==> src/rtl/seq_defs.vh <==
// Default build-time settings for the serial pattern detector.
`ifndef SEQ_DEFS_VH
`define SEQ_DEFS_VH
`define SEQ_DEF_WIDTH     4
`define SEQ_DEF_CNT_W     8
`define SEQ_DEF_RESET_PAT 4'b1101
`endif

==> src/rtl/seq_detector_n_pkg.sv <==
// Shared defaults and helpers for seq_detector_n and its counter.
`include "seq_defs.vh"

package seq_detector_n_pkg;
  localparam int DEF_WIDTH = `SEQ_DEF_WIDTH;
  localparam int DEF_CNT_W = `SEQ_DEF_CNT_W;
  localparam logic [DEF_WIDTH-1:0] DEF_RESET_PAT = `SEQ_DEF_RESET_PAT;

  // Bits needed to hold a fill count that runs from 0 up to and including w.
  function automatic int fill_bits(input int w);
    return $clog2(w + 1);
  endfunction
endpackage

==> src/rtl/sat_counter.sv <==
// Saturating up-counter with a synchronous clear that wins over increment.
module sat_counter #(
  parameter int CNT_W = 8
) (
  input  logic             clk,
  input  logic             rst,
  input  logic             inc,
  input  logic             clr,
  output logic [CNT_W-1:0] q
);

  localparam logic [CNT_W-1:0] CNT_MAX = '1;

  // Count register: clear has priority; increments stop at all-ones.
  always_ff @(posedge clk or negedge rst) begin
    if (!rst) begin
      q <= '0;
    end else if (clr) begin
      q <= '0;
    end else if (inc && (q != CNT_MAX)) begin
      q <= q + 1'b1;
    end
  end

endmodule

==> src/rtl/seq_detector_n.sv <==
// Serial detector for a programmable WIDTH-bit pattern, with optional
// overlapping matches, a registered match pulse and a saturating match count.
//
// Handshake: C is taken on a rising edge only when c_valid=1 and pat_we=0.
// pat_we=1 reloads the pattern and discards any bit offered in that cycle.
module seq_detector_n
  import seq_detector_n_pkg::*;
#(
  parameter int              WIDTH     = DEF_WIDTH,
  parameter int              CNT_W     = DEF_CNT_W,
  parameter logic [WIDTH-1:0] RESET_PAT = DEF_RESET_PAT
) (
  input  logic             clk,
  input  logic             rst,
  input  logic             C,
  input  logic             c_valid,
  input  logic             overlap,
  input  logic             pat_we,
  input  logic [WIDTH-1:0] pat_in,
  input  logic             cnt_clr,
  output logic             Y,
  output logic [CNT_W-1:0] match_cnt,
  output logic [WIDTH-1:0] pat
);

  localparam int FW = fill_bits(WIDTH);
  localparam logic [FW-1:0] FILL_FULL = FW'(WIDTH);
  localparam logic [FW-1:0] FILL_LAST = FW'(WIDTH - 1);

  logic [WIDTH-1:0] pat_q;
  // Only the WIDTH-1 most recent bits are kept: the incoming bit completes
  // the window, so the oldest bit of a full WIDTH-bit history is never read.
  logic [WIDTH-2:0] hist_q;
  logic [FW-1:0]    fill_q;
  logic             y_q;

  logic             accept;
  logic [WIDTH-1:0] window;
  logic             match;

  // Accept decision, candidate window and match condition for this edge.
  always_comb begin
    accept = c_valid && !pat_we;
    window = {hist_q, C};
    match  = accept && (fill_q >= FILL_LAST) && (window == pat_q);
  end

  // Pattern, history, fill level and match pulse registers.
  always_ff @(posedge clk or negedge rst) begin
    if (!rst) begin
      pat_q  <= RESET_PAT;
      hist_q <= '0;
      fill_q <= '0;
      y_q    <= 1'b0;
    end else if (pat_we) begin
      pat_q  <= pat_in;
      hist_q <= '0;
      fill_q <= '0;
      y_q    <= 1'b0;
    end else begin
      y_q <= match;
      if (accept) begin
        hist_q <= window[WIDTH-2:0];
        if (match && !overlap) begin
          fill_q <= '0;
        end else if (fill_q < FILL_FULL) begin
          fill_q <= fill_q + 1'b1;
        end
      end
    end
  end

  sat_counter #(
    .CNT_W(CNT_W)
  ) u_cnt (
    .clk(clk),
    .rst(rst),
    .inc(match),
    .clr(cnt_clr),
    .q  (match_cnt)
  );

  assign Y   = y_q;
  assign pat = pat_q;

endmodule

==> config.mk <==
export PLATFORM = asap7
export DESIGN_NAME = seq_detector_n
export DESIGN_NICKNAME = d
export VERILOG_FILES = /design/src/rtl/seq_detector_n_pkg.sv /design/src/rtl/sat_counter.sv /design/src/rtl/seq_detector_n.sv
export VERILOG_INCLUDE_DIRS = /design/src /design/src/rtl
export SDC_FILE = /design/constraint.sdc
export NUM_CORES = 1
export LEC_CHECK = 0
export BUFFER_PORTS_ARGS = -buffer_cell BUFx2_ASAP7_75t_R
export CORE_MARGIN = 3
export CORE_UTILIZATION = 40
export CORNER = TC
export CTS_CLUSTER_SIZE = 30
export DETAILED_ROUTE_END_ITERATION = 6
export SLEW_MARGIN = 20
export SYNTH_ARGS = -nofsm -noshare
export SYNTH_HDL_FRONTEND = slang
export SYNTH_SLANG_ARGS = --single-unit
==> constraint.sdc <==
# times in ps, capacitances in fF
create_clock -name clk -period 590 [get_ports clk]
set_input_delay 59 -clock clk [delete_from_list [all_inputs] [get_ports clk]]
set_output_delay 59 -clock clk [all_outputs]
set_load 2 [all_outputs]
==> asap7_excerpts/config.mk <==
# Some lines of asap7/config.mk
# A value set with ?= is a default, which the design's own settings replace.
export DONT_USE_CELLS          = *x1p*_ASAP7* *xp*_ASAP7*
export DONT_USE_CELLS          += SDF* ICG*
export IO_PLACER_H             ?= M4
export IO_PLACER_V             ?= M5
export PLACE_DENSITY ?= 0.60
export MIN_ROUTING_LAYER       ?= M2
export MIN_CLK_ROUTING_LAYER   ?= M4
export MAX_ROUTING_LAYER       ?= M7
==> asap7_excerpts/tech.lef <==
# Some lines of asap7/lef/asap7_tech_1x_201209.lef
LAYER M2
  TYPE ROUTING ;
  DIRECTION HORIZONTAL ;
  WIDTH 0.018 ;
  PITCH 0.045 0.036 ;
END M2
LAYER M3
  TYPE ROUTING ;
  DIRECTION VERTICAL ;
  PITCH 0.036 ;
  WIDTH 0.018 ;
END M3
LAYER M4
  TYPE ROUTING ;
  DIRECTION HORIZONTAL ;
  PITCH 0.048 ;
  WIDTH 0.024 ;
END M4
LAYER M5
  TYPE ROUTING ;
  DIRECTION VERTICAL ;
  PITCH 0.048 ;
  WIDTH 0.024 ;
END M5
LAYER M6
  TYPE ROUTING ;
  DIRECTION HORIZONTAL ;
  PITCH 0.064 ;
  WIDTH 0.032 ;
END M6
LAYER M7
  TYPE ROUTING ;
  DIRECTION VERTICAL ;
  PITCH 0.064 ;
  WIDTH 0.032 ;
  TYPE ROUTING ;
  DIRECTION VERTICAL ;
END M7
# Some lines of asap7/lef/asap7sc7p5t_28_R_1x_220121a.lef
SITE asap7sc7p5t
  CLASS CORE ;
  SIZE 0.054 BY 0.270 ;
END asap7sc7p5t
==> asap7_excerpts/setRC.tcl <==
# Some lines of asap7/setRC.tcl
# kohm/um and fF/um, for estimates until the routed wires are extracted.
set_layer_rc -layer M2 -resistance 4.62311E-02 -capacitance 1.84542E-01
set_layer_rc -layer M3 -resistance 3.63251E-02 -capacitance 1.53955E-01
set_layer_rc -layer M4 -resistance 2.03083E-02 -capacitance 1.89434E-01
set_layer_rc -layer M5 -resistance 1.93005E-02 -capacitance 1.71593E-01
set_layer_rc -layer M6 -resistance 1.18619E-02 -capacitance 1.76146E-01
set_layer_rc -layer M7 -resistance 1.25311E-02 -capacitance 1.47030E-01
set_wire_rc -signal -resistance 3.23151E-02 -capacitance 1.73323E-01
set_wire_rc -clock -resistance 5.13971E-02 -capacitance 1.44549E-01
==> asap7_excerpts/cells.lib <==
/* An excerpt, not the whole library; the values are those that the flow read. Cells: for some kinds
   of gate, the type with the most total area after synthesis of run 1. It also covers part of the
   worst setup path after synthesis of run 1. Some of that path's arcs have their delay table, with
   only the index points near the path's slews and loads. Of an arc's conditions, only those that
   set its delay on the path are kept. All files have the units and conditions of the first.
   Everything else is left out. */
/* asap7/lib/NLDM/asap7sc7p5t_INVBUF_RVT_TT_nldm_220122.lib.gz */
library (asap7sc7p5t_INVBUF_RVT_TT_nldm_211120) {
  delay_model : table_lookup;
  capacitive_load_unit (1,ff);
  leakage_power_unit : "1pW";
  time_unit : "1ps";
  voltage_unit : "1V";
  nom_temperature : 25;
  nom_voltage : 0.7;
  operating_conditions (PVT_0P7V_25C) {
    process : 1;
    temperature : 25;
    voltage : 0.7;
  }
  cell (INVx1_ASAP7_75t_R) {
    area : 0.04374;
    leakage_power () {
      value : 51.1588;
    }
    pin (Y) {
      direction : output;
      function : "!A";
    }
    pin (A) {
      direction : input;
      capacitance : 0.619928;
      rise_capacitance : 0.619928;
      fall_capacitance : 0.619647;
    }
  }
}
/* asap7/lib/NLDM/asap7sc7p5t_OA_RVT_TT_nldm_211120.lib.gz */
library (asap7sc7p5t_OA_RVT_TT_nldm_211120) {
  lu_table_template (delay_template_7x7_x1) {
    variable_1 : input_net_transition;
    variable_2 : total_output_net_capacitance;
  }
  cell (OA211x2_ASAP7_75t_R) {
    area : 0.11664;
    leakage_power () {
      value : 158.446;
    }
    pin (Y) {
      direction : output;
      function : "(A1 * B * C) + (A2 * B * C)";
      timing () {
        related_pin : "B";
        timing_sense : positive_unate;
        timing_type : combinational;
        when : "(A1 * A2 * C)";
        cell_fall (delay_template_7x7_x1) {
          index_1 ("10, 20");
          index_2 ("1.44, 2.88, 5.76");
          values ( \
            "36.8354, 40.8781, 47.2683", \
            "40.1358, 44.159, 50.5925" \
          );
        }
      }
    }
    pin (A1) {
      direction : input;
      capacitance : 0.488092;
      rise_capacitance : 0.483123;
      fall_capacitance : 0.488092;
    }
    pin (A2) {
      direction : input;
      capacitance : 0.516908;
      rise_capacitance : 0.516651;
      fall_capacitance : 0.516908;
    }
    pin (B) {
      direction : input;
      capacitance : 0.393812;
      rise_capacitance : 0.393812;
      fall_capacitance : 0.387549;
    }
    pin (C) {
      direction : input;
      capacitance : 0.404454;
      rise_capacitance : 0.404454;
      fall_capacitance : 0.395856;
    }
  }
}
/* asap7/lib/NLDM/asap7sc7p5t_SEQ_RVT_TT_nldm_220123.lib */
library (asap7sc7p5t_SEQ_RVT_TT_nldm_220123) {
  lu_table_template (delay_template_7x7) {
    variable_1 : input_net_transition;
    variable_2 : total_output_net_capacitance;
  }
  cell (DFFASRHQNx1_ASAP7_75t_R) {
    area : 0.37908;
    leakage_power () {
      value : 288.555;
    }
    pin (QN) {
      direction : output;
      function : "IQN";
      timing () {
        related_pin : "CLK";
        timing_sense : non_unate;
        timing_type : rising_edge;
        cell_fall (delay_template_7x7) {
          index_1 ("5, 10");
          index_2 ("2.88, 5.76");
          values ( \
            "67.2161, 80.6453", \
            "68.9454, 82.3745" \
          );
        }
      }
    }
    pin (CLK) {
      direction : input;
      capacitance : 0.462899;
      rise_capacitance : 0.462899;
      fall_capacitance : 0.461096;
    }
    pin (D) {
      direction : input;
      capacitance : 0.561679;
      rise_capacitance : 0.561679;
      fall_capacitance : 0.558755;
    }
    pin (RESETN) {
      direction : input;
      capacitance : 0.73979;
      rise_capacitance : 0.73979;
      fall_capacitance : 0.737324;
    }
    pin (SETN) {
      direction : input;
      capacitance : 1.07945;
      rise_capacitance : 1.07724;
      fall_capacitance : 1.07945;
    }
    ff (IQN,IQNN) {
      clear : "!SETN";
      clocked_on : "CLK";
      next_state : "!D";
      preset : "!RESETN";
    }
  }
}
/* asap7/lib/NLDM/asap7sc7p5t_SIMPLE_RVT_TT_nldm_211120.lib.gz */
library (asap7sc7p5t_SIMPLE_RVT_TT_nldm_211120) {
  lu_table_template (delay_template_7x7_x1) {
    variable_1 : input_net_transition;
    variable_2 : total_output_net_capacitance;
  }
  cell (OR4x1_ASAP7_75t_R) {
    area : 0.10206;
    leakage_power () {
      value : 88.8269;
    }
    pin (Y) {
      direction : output;
      function : "(A) + (B) + (C) + (D)";
    }
    pin (A) {
      direction : input;
      capacitance : 0.596175;
      rise_capacitance : 0.596175;
      fall_capacitance : 0.592498;
    }
    pin (B) {
      direction : input;
      capacitance : 0.551855;
      rise_capacitance : 0.541074;
      fall_capacitance : 0.551855;
    }
    pin (C) {
      direction : input;
      capacitance : 0.547777;
      rise_capacitance : 0.537029;
      fall_capacitance : 0.547777;
    }
    pin (D) {
      direction : input;
      capacitance : 0.567232;
      rise_capacitance : 0.554792;
      fall_capacitance : 0.567232;
    }
  }
  cell (OR5x1_ASAP7_75t_R) {
    area : 0.11664;
    pin (Y) {
      direction : output;
      function : "(A) + (B) + (C) + (D) + (E)";
      timing () {
        related_pin : "D";
        timing_sense : positive_unate;
        timing_type : combinational;
        cell_fall (delay_template_7x7_x1) {
          index_1 ("5, 10, 20, 40");
          index_2 ("0.72, 1.44, 2.88, 5.76");
          values ( \
            "44.6908, 49.2115, 56.4954, 68.3549", \
            "45.8259, 50.3696, 57.6235, 69.4994", \
            "47.8468, 52.3726, 59.6515, 71.5095", \
            "51.3961, 55.9351, 63.1926, 75.0521" \
          );
        }
      }
    }
    pin (A) {
      direction : input;
      capacitance : 0.516661;
      rise_capacitance : 0.516661;
      fall_capacitance : 0.515297;
    }
    pin (B) {
      direction : input;
      capacitance : 0.469667;
      rise_capacitance : 0.458156;
      fall_capacitance : 0.469667;
    }
    pin (C) {
      direction : input;
      capacitance : 0.468006;
      rise_capacitance : 0.456165;
      fall_capacitance : 0.468006;
    }
    pin (D) {
      direction : input;
      capacitance : 0.468636;
      rise_capacitance : 0.457041;
      fall_capacitance : 0.468636;
    }
    pin (E) {
      direction : input;
      capacitance : 0.505944;
      rise_capacitance : 0.493509;
      fall_capacitance : 0.505944;
    }
  }
  cell (XOR2x2_ASAP7_75t_R) {
    area : 0.16038;
    pin (Y) {
      direction : output;
      function : "(A * !B) + (!A * B)";
      timing () {
        related_pin : "A";
        timing_sense : positive_unate;
        timing_type : combinational;
        when : "!B";
        cell_fall (delay_template_7x7_x1) {
          index_1 ("40, 80, 160");
          index_2 ("1.44, 2.88");
          values ( \
            "37.2892, 40.904", \
            "47.2866, 51.0769", \
            "60.94, 65.0795" \
          );
        }
      }
    }
    pin (A) {
      direction : input;
      capacitance : 0.920837;
      rise_capacitance : 0.839147;
      fall_capacitance : 0.920837;
    }
    pin (B) {
      direction : input;
      capacitance : 0.972031;
      rise_capacitance : 0.972031;
      fall_capacitance : 0.964337;
    }
  }
}
; ---- Yosys cells after proc, flatten, opt, wreduce, memory -nomap -nowiden
; Cells that the tools add are included.
; Widths: inputs -> output; s select.
[word_totals]
ff_bits = 19
in_bits = 11
out_inout_bits = 13
word_cells = 31
[op_classes]
add_sub_neg = 2
magnitude_cmp = 2
n_eq_ne = 2
muxes = 9
n_reduce_logical = 11
[op_table]
columns = operator, n
row1 = $mux 3, 6
row2 = $mux 8, 2
row3 = $add 8x1->8 const B, 1
row4 = $ne 8x8->1 const B, 1
row5 = $logic_and 1x1->1, 5
row6 = $eq 4x4->1, 1
row7 = $reduce_bool 2->1, 2
row8 = $add 3x1->3 const B, 1
row9 = $ge 3x2->1 const B, 1
row10 = $lt 3x3->1 const B, 1
row11 = $reduce_bool 3->1, 1
row12 = $logic_not 1->1, 2
row13 = $reduce_and 2->1, 1
row14 = $mux 1, 1

; ---- Depth between registers and ports, before layout
; Gate-level depths: netlist of run 1.
[depth]
depth_word = 8
mapped_depth = 5
ltp_nobuf = 4

; ---- Cells and area by module
; Synthesis of run 1 repeated with hierarchy kept, for this count alone.
[unflattened]
hier_cells = 106
area_unflattened_um2 = 15.265
[by_module_without_submodules]
columns = module, n_inst, cells_per_inst, area_per_inst_um2, seq_area_each_um2
row1 = seq_detector_n, 1, 59, 8.602, 4.170
row2 = sat_counter, 1, 47, 6.663, 3.033

; ---- Least setup slack after synthesis of run 1
; OpenSTA, ideal clock, no wires.
[synth_path]
path_kind = register to register
from = register hist_q[0]
to = register u_cnt.q[6]
setup_ps = 8.5
t_arrival_ps = 250.2
required_time_ps = 581.5
path_slack_ps = 331.3
path_stages_with_launch = 5
n_path_buf = 0
period_less_slack_ps = 258.7
cell_sequence = DFFASRHQNx1 > XOR2x2 > OR5x1 > OR5x1 > OA211x2
[synth_between]
elab_chain_cells = 4
[synth_lines]
columns = element, line
row1 = start: declaration, seq_detector_n.sv:33  ; logic [WIDTH-2:0] hist_q;
row2 = start signal: assignment, seq_detector_n.sv:63  ; hist_q <= window[WIDTH-2:0];
row3 = $eq 4x4->1, seq_detector_n.sv:45  ; match = accept && (fill_q >= FILL_LAST) && (window == pat_q);
row4 = $logic_and 1x1->1, seq_detector_n.sv:45
row5 = $logic_and 1x1->1, sat_counter.sv:20  ; end else if (inc && (q != CNT_MAX)) begin
row6 = $reduce_bool 2->1 (no source line), -
row7 = end signal: assignment, sat_counter.sv:21  ; q <= q + 1'b1;
row8 = end: declaration, sat_counter.sv:9  ; output logic [CNT_W-1:0] q
; No other way between the ends.
; A chain may end at the register's enable or synchronous reset.

; ---- Worst setup path after layout of run 1
[layout_path]
from = register fill_q[0]
to = register u_cnt.q[6]
[layout_between]
elab_chain_cells = 5
[layout_lines]
columns = element, line
row1 = start: declaration, seq_detector_n.sv:34  ; logic [FW-1:0] fill_q;
row2 = start signal: assignment, seq_detector_n.sv:67  ; fill_q <= fill_q + 1'b1;
row3 = $ge 3x2->1, seq_detector_n.sv:45
row4 = $logic_and 1x1->1 (2 in a row), seq_detector_n.sv:45
row5 = $logic_and 1x1->1, sat_counter.sv:20
row6 = $reduce_bool 2->1 (no source line), -
; No other way between the ends.

; ---- Use of the excerpt's cells after synthesis of run 1
[synth_cell_usage]
columns = lib_cell, n, total_area_um2
row1 = DFFASRHQNx1, 19, 7.203
row2 = INVx1, 20, 0.875
row3 = OA211x2, 7, 0.816
row4 = OR4x1, 7, 0.714
row5 = XOR2x2, 4, 0.642
row6 = OR5x1, 4, 0.467
row7 = types not in the excerpt (23), 62, 6.488
row8 = total, 123, 17.204

; ---- Cell delays on the worst setup path before layout of run 1
; OpenSTA, ideal clock, no wires.
[synth_launch]
path_kind = register to register
launch_clock_arrival_ps = 0.0
[synth_arcs]
columns = lib_cell, arc, edges, input_slew_ps, load_cap_fF, cell_delay_ps
row1 = DFFASRHQNx1, CLK->QN, rise->fall, 0.0, 3.80, 69.8
row2 = XOR2x2, A->Y, fall->fall, 44.0, 1.02, 37.2
row3 = OR5x1, D->Y, fall->fall, 11.1, 3.25, 59.4
row4 = OR5x1, D->Y, fall->fall, 33.9, 0.39, 48.2
row5 = OA211x2, B->Y, fall->fall, 13.7, 0.56, 35.6
[synth_path_end]
t_arrival_ps = 250.2
required_time_ps = 581.5
path_slack_ps = 331.3

==> results of run 1 <==
-- worst max-delay path by stage --
stage	start	to	slack, ps	cells after the start
finish	fill_q[0]$_DFFE_PN0P_	u_cnt.q[6]$_DFFE_PN0P_	317	4
detailed placement	fill_q[0]$_DFFE_PN0P_	u_cnt.q[6]$_DFFE_PN0P_	322	4
CTS	fill_q[0]$_DFFE_PN0P_	u_cnt.q[6]$_DFFE_PN0P_	317	4
floorplan	hist_q[0]$_DFFE_PN0P_	u_cnt.q[6]$_DFFE_PN0P_	331	4
global placement	hist_q[0]$_DFFE_PN0P_	u_cnt.q[1]$_DFFE_PN0P_	324	4
global route	fill_q[0]$_DFFE_PN0P_	u_cnt.q[6]$_DFFE_PN0P_	311	4
-- routing by layer --
layer / GRT usage, % / wire length [µm] / part of all wire, % / vias to the layer above
M5: 1.20 / 16 / 4.2 / 0
M7: 0 / 0 / 0 / -
M1: - / - / - / 492
M6: 0 / 0 / 0 / 0
M3: 5.01 / 170 / 44 / 54
M4: 2.26 / 51 / 13 / 19
M2: 6.16 / 145 / 38 / 680
-- flip-flops by register name, indices dropped and copies added (netlist names) --
name and count:
pat 4, fill_q 3, Y 1, u_cnt.q 8, hist_q 3
-- power groups by stage --
stage	clock network, W	logic [W]	registers, W
4_1_cts	0.0000252	0.0000164	0.0000272
3_5_place_dp	0	0.0000164	0.0000281
6_report	0.0000246	0.0000164	0.0000272
5_1_grt	0.0000264	0.0000173	0.0000273
3_3_place_gp	0	0.0000164	0.0000280
2_1_floorplan	0	0.0000126	0.0000278
-- metrics by stage --
step / total power [W] / setup slack (ps) / instance area [µm²] / hold WS [ps] / util, %
after floorplan: 0.0000405 / 331 / 18.0 / 32.3 / -
after global placement: 0.0000444 / 324 / 20.7 / 62.8 / 51.1
after detailed placement: 0.0000445 / 322 / 20.7 / 64.1 / 51.1
after CTS: 0.0000689 / 317 / 21.2 / 17.0 / 52.2
after global routing: 0.0000710 / 311 / 21.2 / 15.4 / 52.2
final: 0.0000682 / 317 / 21.2 / 16.3 / 52.2
-- worst max-delay path: stages (launching register included) --
cell	delay, ps
DFFASRHQNx1	86
OA21x2	34
OR5x1	63
OR5x1	50
OA211x2	36
-- cells by family (layout without fill, tap and decap cells) --
group	after synthesis	in the layout	share of synthesized area [%]
simple gates	49	49	27.9
compound gates	21	21	14.6
xor+xnor	9	9	8.47
other cells	1	19	0.254
flops	19	19	41.9
buf+inv	24	48	6.95
-- layout by cell type (no fill, tap or decap) --
cell	synthesis	layout
OA31x2	1	1
OR5x2	1	1
OA21x2	1	1
INVx1	20	20
OR5x1	4	4
OR4x1	7	7
OAI21x1	2	2
XNOR2x1	1	1
BUFx2	2	26
AND4x1	2	2
AND2x2	8	8
NOR3x1	1	1
DFFASRHQNx1	19	19
OA211x2	7	7
BUFx10	0	1
AOI211x1	1	1
AND3x1	3	3
TIEHIx1	1	19
NOR2x1	6	6
XNOR2x2	4	4
AO21x1	7	7
OR2x2	2	2
OR3x1	3	3
XOR2x2	4	4
AO31x2	1	1
AOI21x1	1	1
AND5x1	5	5
NAND2x1	7	7
INVx2	1	1
-- layout make-up --
| class | instances | area, µm² |
|---|---|---|
| clock buffer | 4 | 0.423 |
| fill | 228 | 19.4 |
| inverter | 21 | 0.933 |
| multi-input combinational | 79 | 8.76 |
| sequential | 19 | 7.20 |
| tap | 46 | 1.34 |
| tie | 19 | 0.831 |
| timing repair buffer | 23 | 1.68 |
==> impl_metrics.env, run 1 <==
export IMPL_outcome="finished clean"
export IMPL_initial_core_util_pct=42.4
export IMPL_path_clk_slew_ps=35
export IMPL_seqPwrFrac_pct=39.9
export IMPL_drt_iter0_drc=45
export IMPL_period_needed_ps=273
export IMPL_p_per_area_nw_per_um2=3220
export IMPL_ys_seq_area_share_pct=41.9
export IMPL_rr_endpoint="u_cnt.q[6]$_DFFE_PN0P_"
export IMPL_diodes=0
export IMPL_grt_pass1_vias=1210
export IMPL_clk_path_buf_depth=2
export IMPL_cts_buffers=3
export IMPL_fmax_mhz=3660
export IMPL_ir_worst_vdd_mv=1.20
export IMPL_syn_area_um2=17.2
export IMPL_p_comb_share_pct=24.0
export IMPL_r2r_slack_ps=317
export IMPL_routed_wl_um=384
export IMPL_ys_flop_type="DFFASRHQNx1"
export IMPL_portBuffers=23
export IMPL_yosysTopAreaCell="DFFASRHQNx1"
export IMPL_place_gp_congestion=0.483
export IMPL_synth_most_common_cell="INVx1"
export IMPL_dieArea_um2=158
export IMPL_cts_sinks=19
export IMPL_hold_class="in -> async"
export IMPL_yosys_top_cells_area="DFFASRHQNx1, INVx1, OA211x2"
export IMPL_crit_required_ps=633
export IMPL_setup_viol=0
export IMPL_avgSynthCellArea_um2=0.140
export IMPL_finalCritPeriodShare_pct=46.3
export IMPL_leakage_nw=13.8
export IMPL_routedWlPerCell_um=1.82
export IMPL_synth_top_cells_by_count="INVx1, DFFASRHQNx1, AND2x2"
export IMPL_clkPwrFrac_pct=36.1
export IMPL_synth_cell_types=29
export IMPL_nets=177
export IMPL_slew_viol_final=0
export IMPL_p_switching_w=0.0000227
export IMPL_fin_skew_ps=3.96
export IMPL_cts_setup_buffers=0
export IMPL_ys_warn_count=1
export IMPL_dpl_hpwl_um=309
export IMPL_r2r_cells=4
export IMPL_cts_root_buffer="BUFx2"
export IMPL_coreArea_um2=40.6
export IMPL_dp_cells=207
export IMPL_end_kind="flip-flop"
export IMPL_final_hold_violation_count=0
export IMPL_worstSetupPathType="reg -> reg"
export IMPL_vias=1245
export IMPL_startpoint_type="flip-flop"
export IMPL_grt_total_usage_pct=2.96
export IMPL_rows=23
export IMPL_synth_top_area_share_pct=41.9
export IMPL_r2r_start="fill_q[0]$_DFFE_PN0P_"
export IMPL_dieHeight_um=12.6
export IMPL_grt_max_degree=20
export IMPL_power_share_switching_pct=33.3
export IMPL_drv_cap=0
export IMPL_grt_pass1_wl_um=617
export IMPL_p_int_w=0.0000455
export IMPL_crit_arrival_ps=316
export IMPL_rsz0062_at_grt="false"
export IMPL_layout_drive_gt1_share_pct=34.5
export IMPL_h_tree_depth=1
export IMPL_cts_resized=0
export IMPL_syn2layout_area_growth_pct=23.1
export IMPL_ant_nets=0
export IMPL_ioPinCount=24
export IMPL_tritoncts="built"
export IMPL_synthCells=123
export IMPL_ys_async_sr_fraction_pct=100
export IMPL_detail_route_vias_per_cell=5.90
export IMPL_clock_latency_ps=47
export IMPL_die_width_um=12.6
export IMPL_slew_headroom_pct=71.7
export IMPL_worstMarginPinSlew_ps=90.4
export IMPL_overflow=0
export IMPL_finalSetupTns_ps=0
export IMPL_cp_max_fo=6
export IMPL_drc=0
export IMPL_hold_buffers=0
export IMPL_layoutNonFillerInstCount=211
export IMPL_ys_seq_elements=19
export IMPL_firstDrtPassIters=4
Power figures use the tool's default switching activity.
==> inputs of run 2 (changes only) <==
- ABC_AREA: default -> 1
- clock period: 590 -> 280 ps (I/O delays scaled with it)
==> run 2 against run 1 <==
Register-to-register slack worse by 300 ps. Utilization grew 3.2 points. Die area up 1.2%. Synthesized area is 2.4% higher. Synthesized cell count up 1.6%. Wire length shrank 11%. Clock-buffer cell count unchanged. Power rose by 97%. Clock skew decreased by 0.13 ps. Clock power is 58% higher. Critical path depth up 5. Critical path type unchanged.
==> impl_metrics.env, run 2 <==
export IMPL_path_clk_slew_ps=33
export IMPL_period_needed_ps=265
export IMPL_ant_nets=0
export IMPL_hold_class="in -> async"
export IMPL_p_per_area_nw_per_um2=5940
export IMPL_final_hold_violation_count=0
export IMPL_rows=23
export IMPL_r2r_slack_ps=15
export IMPL_dieArea_um2=160
export IMPL_dp_cells=214
export IMPL_coreArea_um2=40.9
export IMPL_ys_async_sr_fraction_pct=100
export IMPL_rsz0062_at_grt="false"
export IMPL_detail_route_vias_per_cell=5.15
export IMPL_portBuffers=23
export IMPL_worstSetupStartpoint="u_cnt.q[1]$_DFFE_PN0P_"
export IMPL_tritoncts="built"
export IMPL_synthCells=125
export IMPL_firstDrtPassIters=2
export IMPL_yosys_top_cells_area="DFFASRHQNx1, NOR2x1, INVx1"
export IMPL_outcome="finished clean"
export IMPL_cts_root_buffer="BUFx2"
export IMPL_cts_sinks=19
export IMPL_worstMarginPinSlew_ps=89.4
export IMPL_startpoint_type="flip-flop"
export IMPL_finalSetupTns_ps=0
export IMPL_drv_cap=0
export IMPL_r2r_start="u_cnt.q[1]$_DFFE_PN0P_"
export IMPL_synth_top_cells_by_count="INVx1, DFFASRHQNx1, NOR2x1, OAI21x1"
export IMPL_die_width_um=12.6
export IMPL_synth_cell_types=21
export IMPL_largest_register_ffs=8
export IMPL_clk_path_buf_depth=2
export IMPL_crit_end="u_cnt.q[2]$_DFFE_PN0P_"
export IMPL_initial_core_util_pct=43.1
export IMPL_final_cell_mix="BUFx2, INVx1, DFFASRHQNx1, TIEHIx1, NOR2x1"
export IMPL_clock_latency_ps=46
export IMPL_grt_max_degree=20
export IMPL_h_tree_depth=1
export IMPL_overflow=0
export IMPL_mostFrequentLayoutCell="BUFx2"
export IMPL_end_kind="flip-flop"
export IMPL_fmax_mhz=3780
export IMPL_cp_max_fo=4
export IMPL_ys_flop_type="DFFASRHQNx1"
export IMPL_top_register="u_cnt.q"
export IMPL_crit_arrival_ps=293
export IMPL_vias=1170
export IMPL_rr_endpoint="u_cnt.q[2]$_DFFE_PN0P_"
export IMPL_cts_resized=0
export IMPL_cts_buffers=3
export IMPL_layoutNonFillerInstCount=227
export IMPL_r2r_cells=9
export IMPL_ys_seq_elements=19
export IMPL_fin_skew_ps=3.83
export IMPL_grt_total_usage_pct=2.66
export IMPL_grt_pass1_wl_um=546
export IMPL_diodes=0
export IMPL_drc=0
export IMPL_layout_drive_gt1_share_pct=35.9
export IMPL_crit_required_ps=308
export IMPL_nets=193
export IMPL_drt_iter0_drc=27
export IMPL_regArea_um2=7.20
export IMPL_ioPinCount=24
export IMPL_syn2layout_area_growth_pct=28.6
export IMPL_fill_cells=243
export IMPL_slew_viol_final=0
export IMPL_yosysTopAreaCell="DFFASRHQNx1"
export IMPL_syn_area_um2=17.6
export IMPL_avgSynthCellArea_um2=0.141
export IMPL_multiInputGateArea_um2=8.85
export IMPL_dieHeight_um=12.6
export IMPL_synth_top_area_share_pct=40.9
export IMPL_synth_most_common_cell="INVx1"
export IMPL_routedWlPerCell_um=1.50
export IMPL_slew_headroom_pct=72.1
export IMPL_ys_seq_area_share_pct=40.9
export IMPL_place_gp_congestion=0.474
export IMPL_routed_wl_um=341
export IMPL_ir_worst_vdd_mv=2.34
export IMPL_leakage_nw=15.4
export IMPL_worstSetupPathType="reg -> reg"
export IMPL_dpl_hpwl_um=286
export IMPL_finalCritPeriodShare_pct=94.5
export IMPL_setup_viol=0
export IMPL_ys_warn_count=1
export IMPL_grt_pass1_vias=1144
[run 2: changes by cell type after synthesis, moves of 4 or more]
cell	delta
OA211x2	-7
OAI21x1	+7
AND2x2	-6
XNOR2x2	-4
NAND2x2	+4
OR4x1	-7
AOI21x1	+6
INVx1	+4
OR5x1	-4
NOR2x1	+10
NOR2x2	+7
AND5x1	-5
[run 2: kinds of logic (layout without fill, tap and decap cells)]
group,after synthesis,in the layout,share of synthesized area [%]
compound gates,27,27,17.0
xor+xnor,6,6,5.55
other cells,1,19,0.248
simple gates,42,42,27.7
flops,19,19,40.9
buf+inv,30,68,8.61
[run 2: worst max-delay path, stage by stage (launching register included)]
cell	delay [ps]
DFFASRHQNx1	73
NOR2x2	23
NAND2x2	22
NOR2x2	20
NAND2x2	23
NOR2x2	14
AOI21x1	18
BUFx3	27
NAND2x1	11
AOI21x1	13
[run 2: worst min-delay path by stage]
stage	start	endpoint	slack [ps]	cells past startpoint
after detailed placement	rst	u_cnt.q[5]$_DFFE_PN0P_	44	1
after global placement	rst	u_cnt.q[6]$_DFFE_PN0P_	44	1
after global routing	rst	u_cnt.q[4]$_DFFE_PN0P_	0.2	2
final	rst	u_cnt.q[4]$_DFFE_PN0P_	1	2
after CTS	C	hist_q[0]$_DFFE_PN0P_	1	2
after floorplan	rst	pat[0]$_DFFE_PN1P_	1	0
[run 2: where the power goes]
part | internal [W] | switching, W | total [W]
logic | 0.0000160 | 0.0000218 | 0.0000377
registers | 0.0000541 | 0.00000382 | 0.0000579
clock network | 0.0000146 | 0.0000243 | 0.0000389
[run 2: area by class of cell]
cell class	instances	share of cell area [%]
Multi-Input combinational cell	75	39.1
Inverter	28	6.05
Sequential cell	19	31.8
Clock buffer	4	1.29
Tie cell	19	3.67
Tap cell	46	5.92
Timing Repair Buffer	36	12.2
[run 2: repair_timing]
| action | 4_1_cts | 5_1_grt |
|---|---|---|
| endpoints found under the hold margin | 22 | 1 |
| setup buffers | 0 | 2 |
| setup endpoints to repair | 0 | 1 |
| hold buffers | 6 | 1 |
[run 2: layer usage]
layer  global-route usage [%]  vias to the layer above  routed length (µm)
M1                          -                      469                   -
M2                       4.84                      635                 116
M3                       4.99                       45                 160
M4                       2.26                       17                  46
M5                       1.02                        2                  18
M6                          0                        2                   0
M7                          0                        -                   0
[run 2: per-stage QoR]
step	setup WS [ps]	hold slack [ps]	area [µm²]	utilization, %	power (W)
after floorplan	17.0	1.33	18.4	-	0.0000867
after global placement	18.2	44.1	21.6	52.9	0.0000955
after detailed placement	10.0	44.1	21.6	52.9	0.0000961
after CTS	8.29	1.24	22.4	54.6	0.000136
after global routing	3.23	0.189	22.7	55.4	0.000142
final	15.4	1.18	22.7	55.4	0.000135
==> inputs of run 3 (changes only) <==
- clock period: 280 -> 270 ps (I/O delays scaled with it)
==> run 3 against run 2 <==
Final cell count is 0.44% lower. Critical path type unchanged. Wire length is 0.88% lower. Sequential share of layout area is 0.21 points higher. Flip-flop and latch count stayed put.
==> impl_metrics.env, run 3 (synthesis results as in run 2) <==
export IMPL_rows=23
export IMPL_slew_headroom_pct=71.7
export IMPL_detail_route_vias_per_cell=5.14
export IMPL_hold_class="in -> async"
export IMPL_ant_nets=0
export IMPL_diodes=0
export IMPL_h_tree_depth=1
export IMPL_cts_buffers=3
export IMPL_period_needed_ps=259
export IMPL_leakage_nw=15.0
export IMPL_vias=1161
export IMPL_tritoncts="built"
export IMPL_post_place_ws_ps=11.5
export IMPL_drv_cap=0
export IMPL_cp_max_fo=6
export IMPL_drc=0
export IMPL_coreArea_um2=40.9
export IMPL_cts_sinks=19
export IMPL_dpl_hpwl_um=288
export IMPL_startpoint_type="flip-flop"
export IMPL_end_kind="flip-flop"
export IMPL_ioPinCount=24
export IMPL_slew_viol_final=0
export IMPL_initial_core_util_pct=43.1
export IMPL_worst_slack_ps=11.2
export IMPL_grt_pass1_wl_um=553
export IMPL_firstDrtPassIters=3
export IMPL_final_util_pct=55.0
export IMPL_placed_area_um2=21.7
export IMPL_overflow=0
export IMPL_nets=192
export IMPL_crit_arrival_ps=292
export IMPL_cts_root_buffer="BUFx2"
export IMPL_routed_wl_um=338
export IMPL_die_width_um=12.6
export IMPL_final_hold_violation_count=0
export IMPL_portBuffers=23
export IMPL_layout_drive_gt1_share_pct=35.6
export IMPL_fin_area_um2=22.5
export IMPL_grt_total_usage_pct=2.68
export IMPL_top_register="u_cnt.q"
export IMPL_final_cell_mix="BUFx2, INVx1, DFFASRHQNx1, TIEHIx1, NOR2x1"
export IMPL_layoutNonFillerInstCount=226
export IMPL_finalSetupTns_ps=0
export IMPL_grt_max_degree=20
export IMPL_p_per_area_nw_per_um2=6270
export IMPL_fin_skew_ps=3.54
export IMPL_routedWlPerCell_um=1.50
export IMPL_drt_iter0_drc=10
export IMPL_worstSetupPathType="reg -> reg"
export IMPL_dieArea_um2=160
export IMPL_setup_viol=0
export IMPL_path_clk_slew_ps=35
export IMPL_crit_required_ps=304
export IMPL_dp_cells=215
export IMPL_rsz0062_at_grt="false"
export IMPL_syn2layout_area_growth_pct=27.8
export IMPL_dieHeight_um=12.6
export IMPL_mostFrequentLayoutCell="BUFx2"
export IMPL_cts_setup_buffers=0
export IMPL_place_gp_congestion=0.480
export IMPL_clock_latency_ps=46
export IMPL_worstMarginPinSlew_ps=90.4
export IMPL_fmax_mhz=3860
export IMPL_grt_pass1_vias=1127
export IMPL_finalCritPeriodShare_pct=95.9
export IMPL_ir_worst_vdd_mv=2.43
export IMPL_clk_path_buf_depth=2
export IMPL_outcome="finished clean"
export IMPL_largest_register_ffs=8
## run 3: cell count changes in the layout (fill, tap and decap cells not counted), sizes merged
cell | before | now
BUF | 40 | 39
## run 3: worst max-delay path, cell delays in order, from the launching register on
cell and delay, ps:
DFFASRHQNx1 72, NOR2x2 20, NAND2x2 20, NOR2x2 20, NAND2x2 23, NOR2x2 14, AOI21x1 36, NOR2x1 27
NOR2x2 13
## run 3: routing by layer
layer | GRT usage (%) | wire (µm)
M7 | 0 | 0
M5 | 1.10 | 17
M4 | 2.16 | 45
M3 | 4.98 | 159
M6 | 0 | 0
M2 | 4.99 | 116
## run 3: area by class of cell
cell class | count | area [µm²]
inverter | 28 | 1.37
sequential | 19 | 7.20
timing repair buffer | 35 | 2.62
multi-input combinational | 75 | 8.85
tie | 19 | 0.831
clock buffer | 4 | 0.292
tap | 46 | 1.34
fill | 237 | 18.4
## run 3: final timing paths
path	startpoint	end	slack, ps	cells after the start
max	u_cnt.q[0]$_DFFE_PN0P_	u_cnt.q[0]$_DFFE_PN0P_	11	8
min	rst	fill_q[0]$_DFFE_PN0P_	0.2	2
max reg2reg	u_cnt.q[0]$_DFFE_PN0P_	u_cnt.q[0]$_DFFE_PN0P_	11	8
min reg2reg	u_cnt.q[6]$_DFFE_PN0P_	u_cnt.q[6]$_DFFE_PN0P_	75	2
max in group asynchronous	rst	pat[0]$_DFFE_PN1P_	218	2
min in group clk	pat_we	fill_q[2]$_DFFE_PN0P_	3	4
## run 3: through the flow
step	power, W	hold slack, ps
after global routing	0.000147	1.00
after global placement	0.0000990	43.4
final	0.000141	0.156
after detailed placement	0.0000997	43.6
after floorplan	0.0000900	0.332
after CTS	0.000142	1.70
## run 3: what timing repair did
item | CTS | global route
hold endpoints to repair | 26 | 0
gates resized for setup | 0 | 0
hold buffers | 7 | 0
## run 3: where the power goes
| part | internal [W] | switching (W) |
|---|---|---|
| clock network | 0.0000152 | 0.0000269 |
| logic | 0.0000164 | 0.0000227 |
| registers | 0.0000561 | 0.00000390 |
| total | 0.0000877 | 0.0000534 |
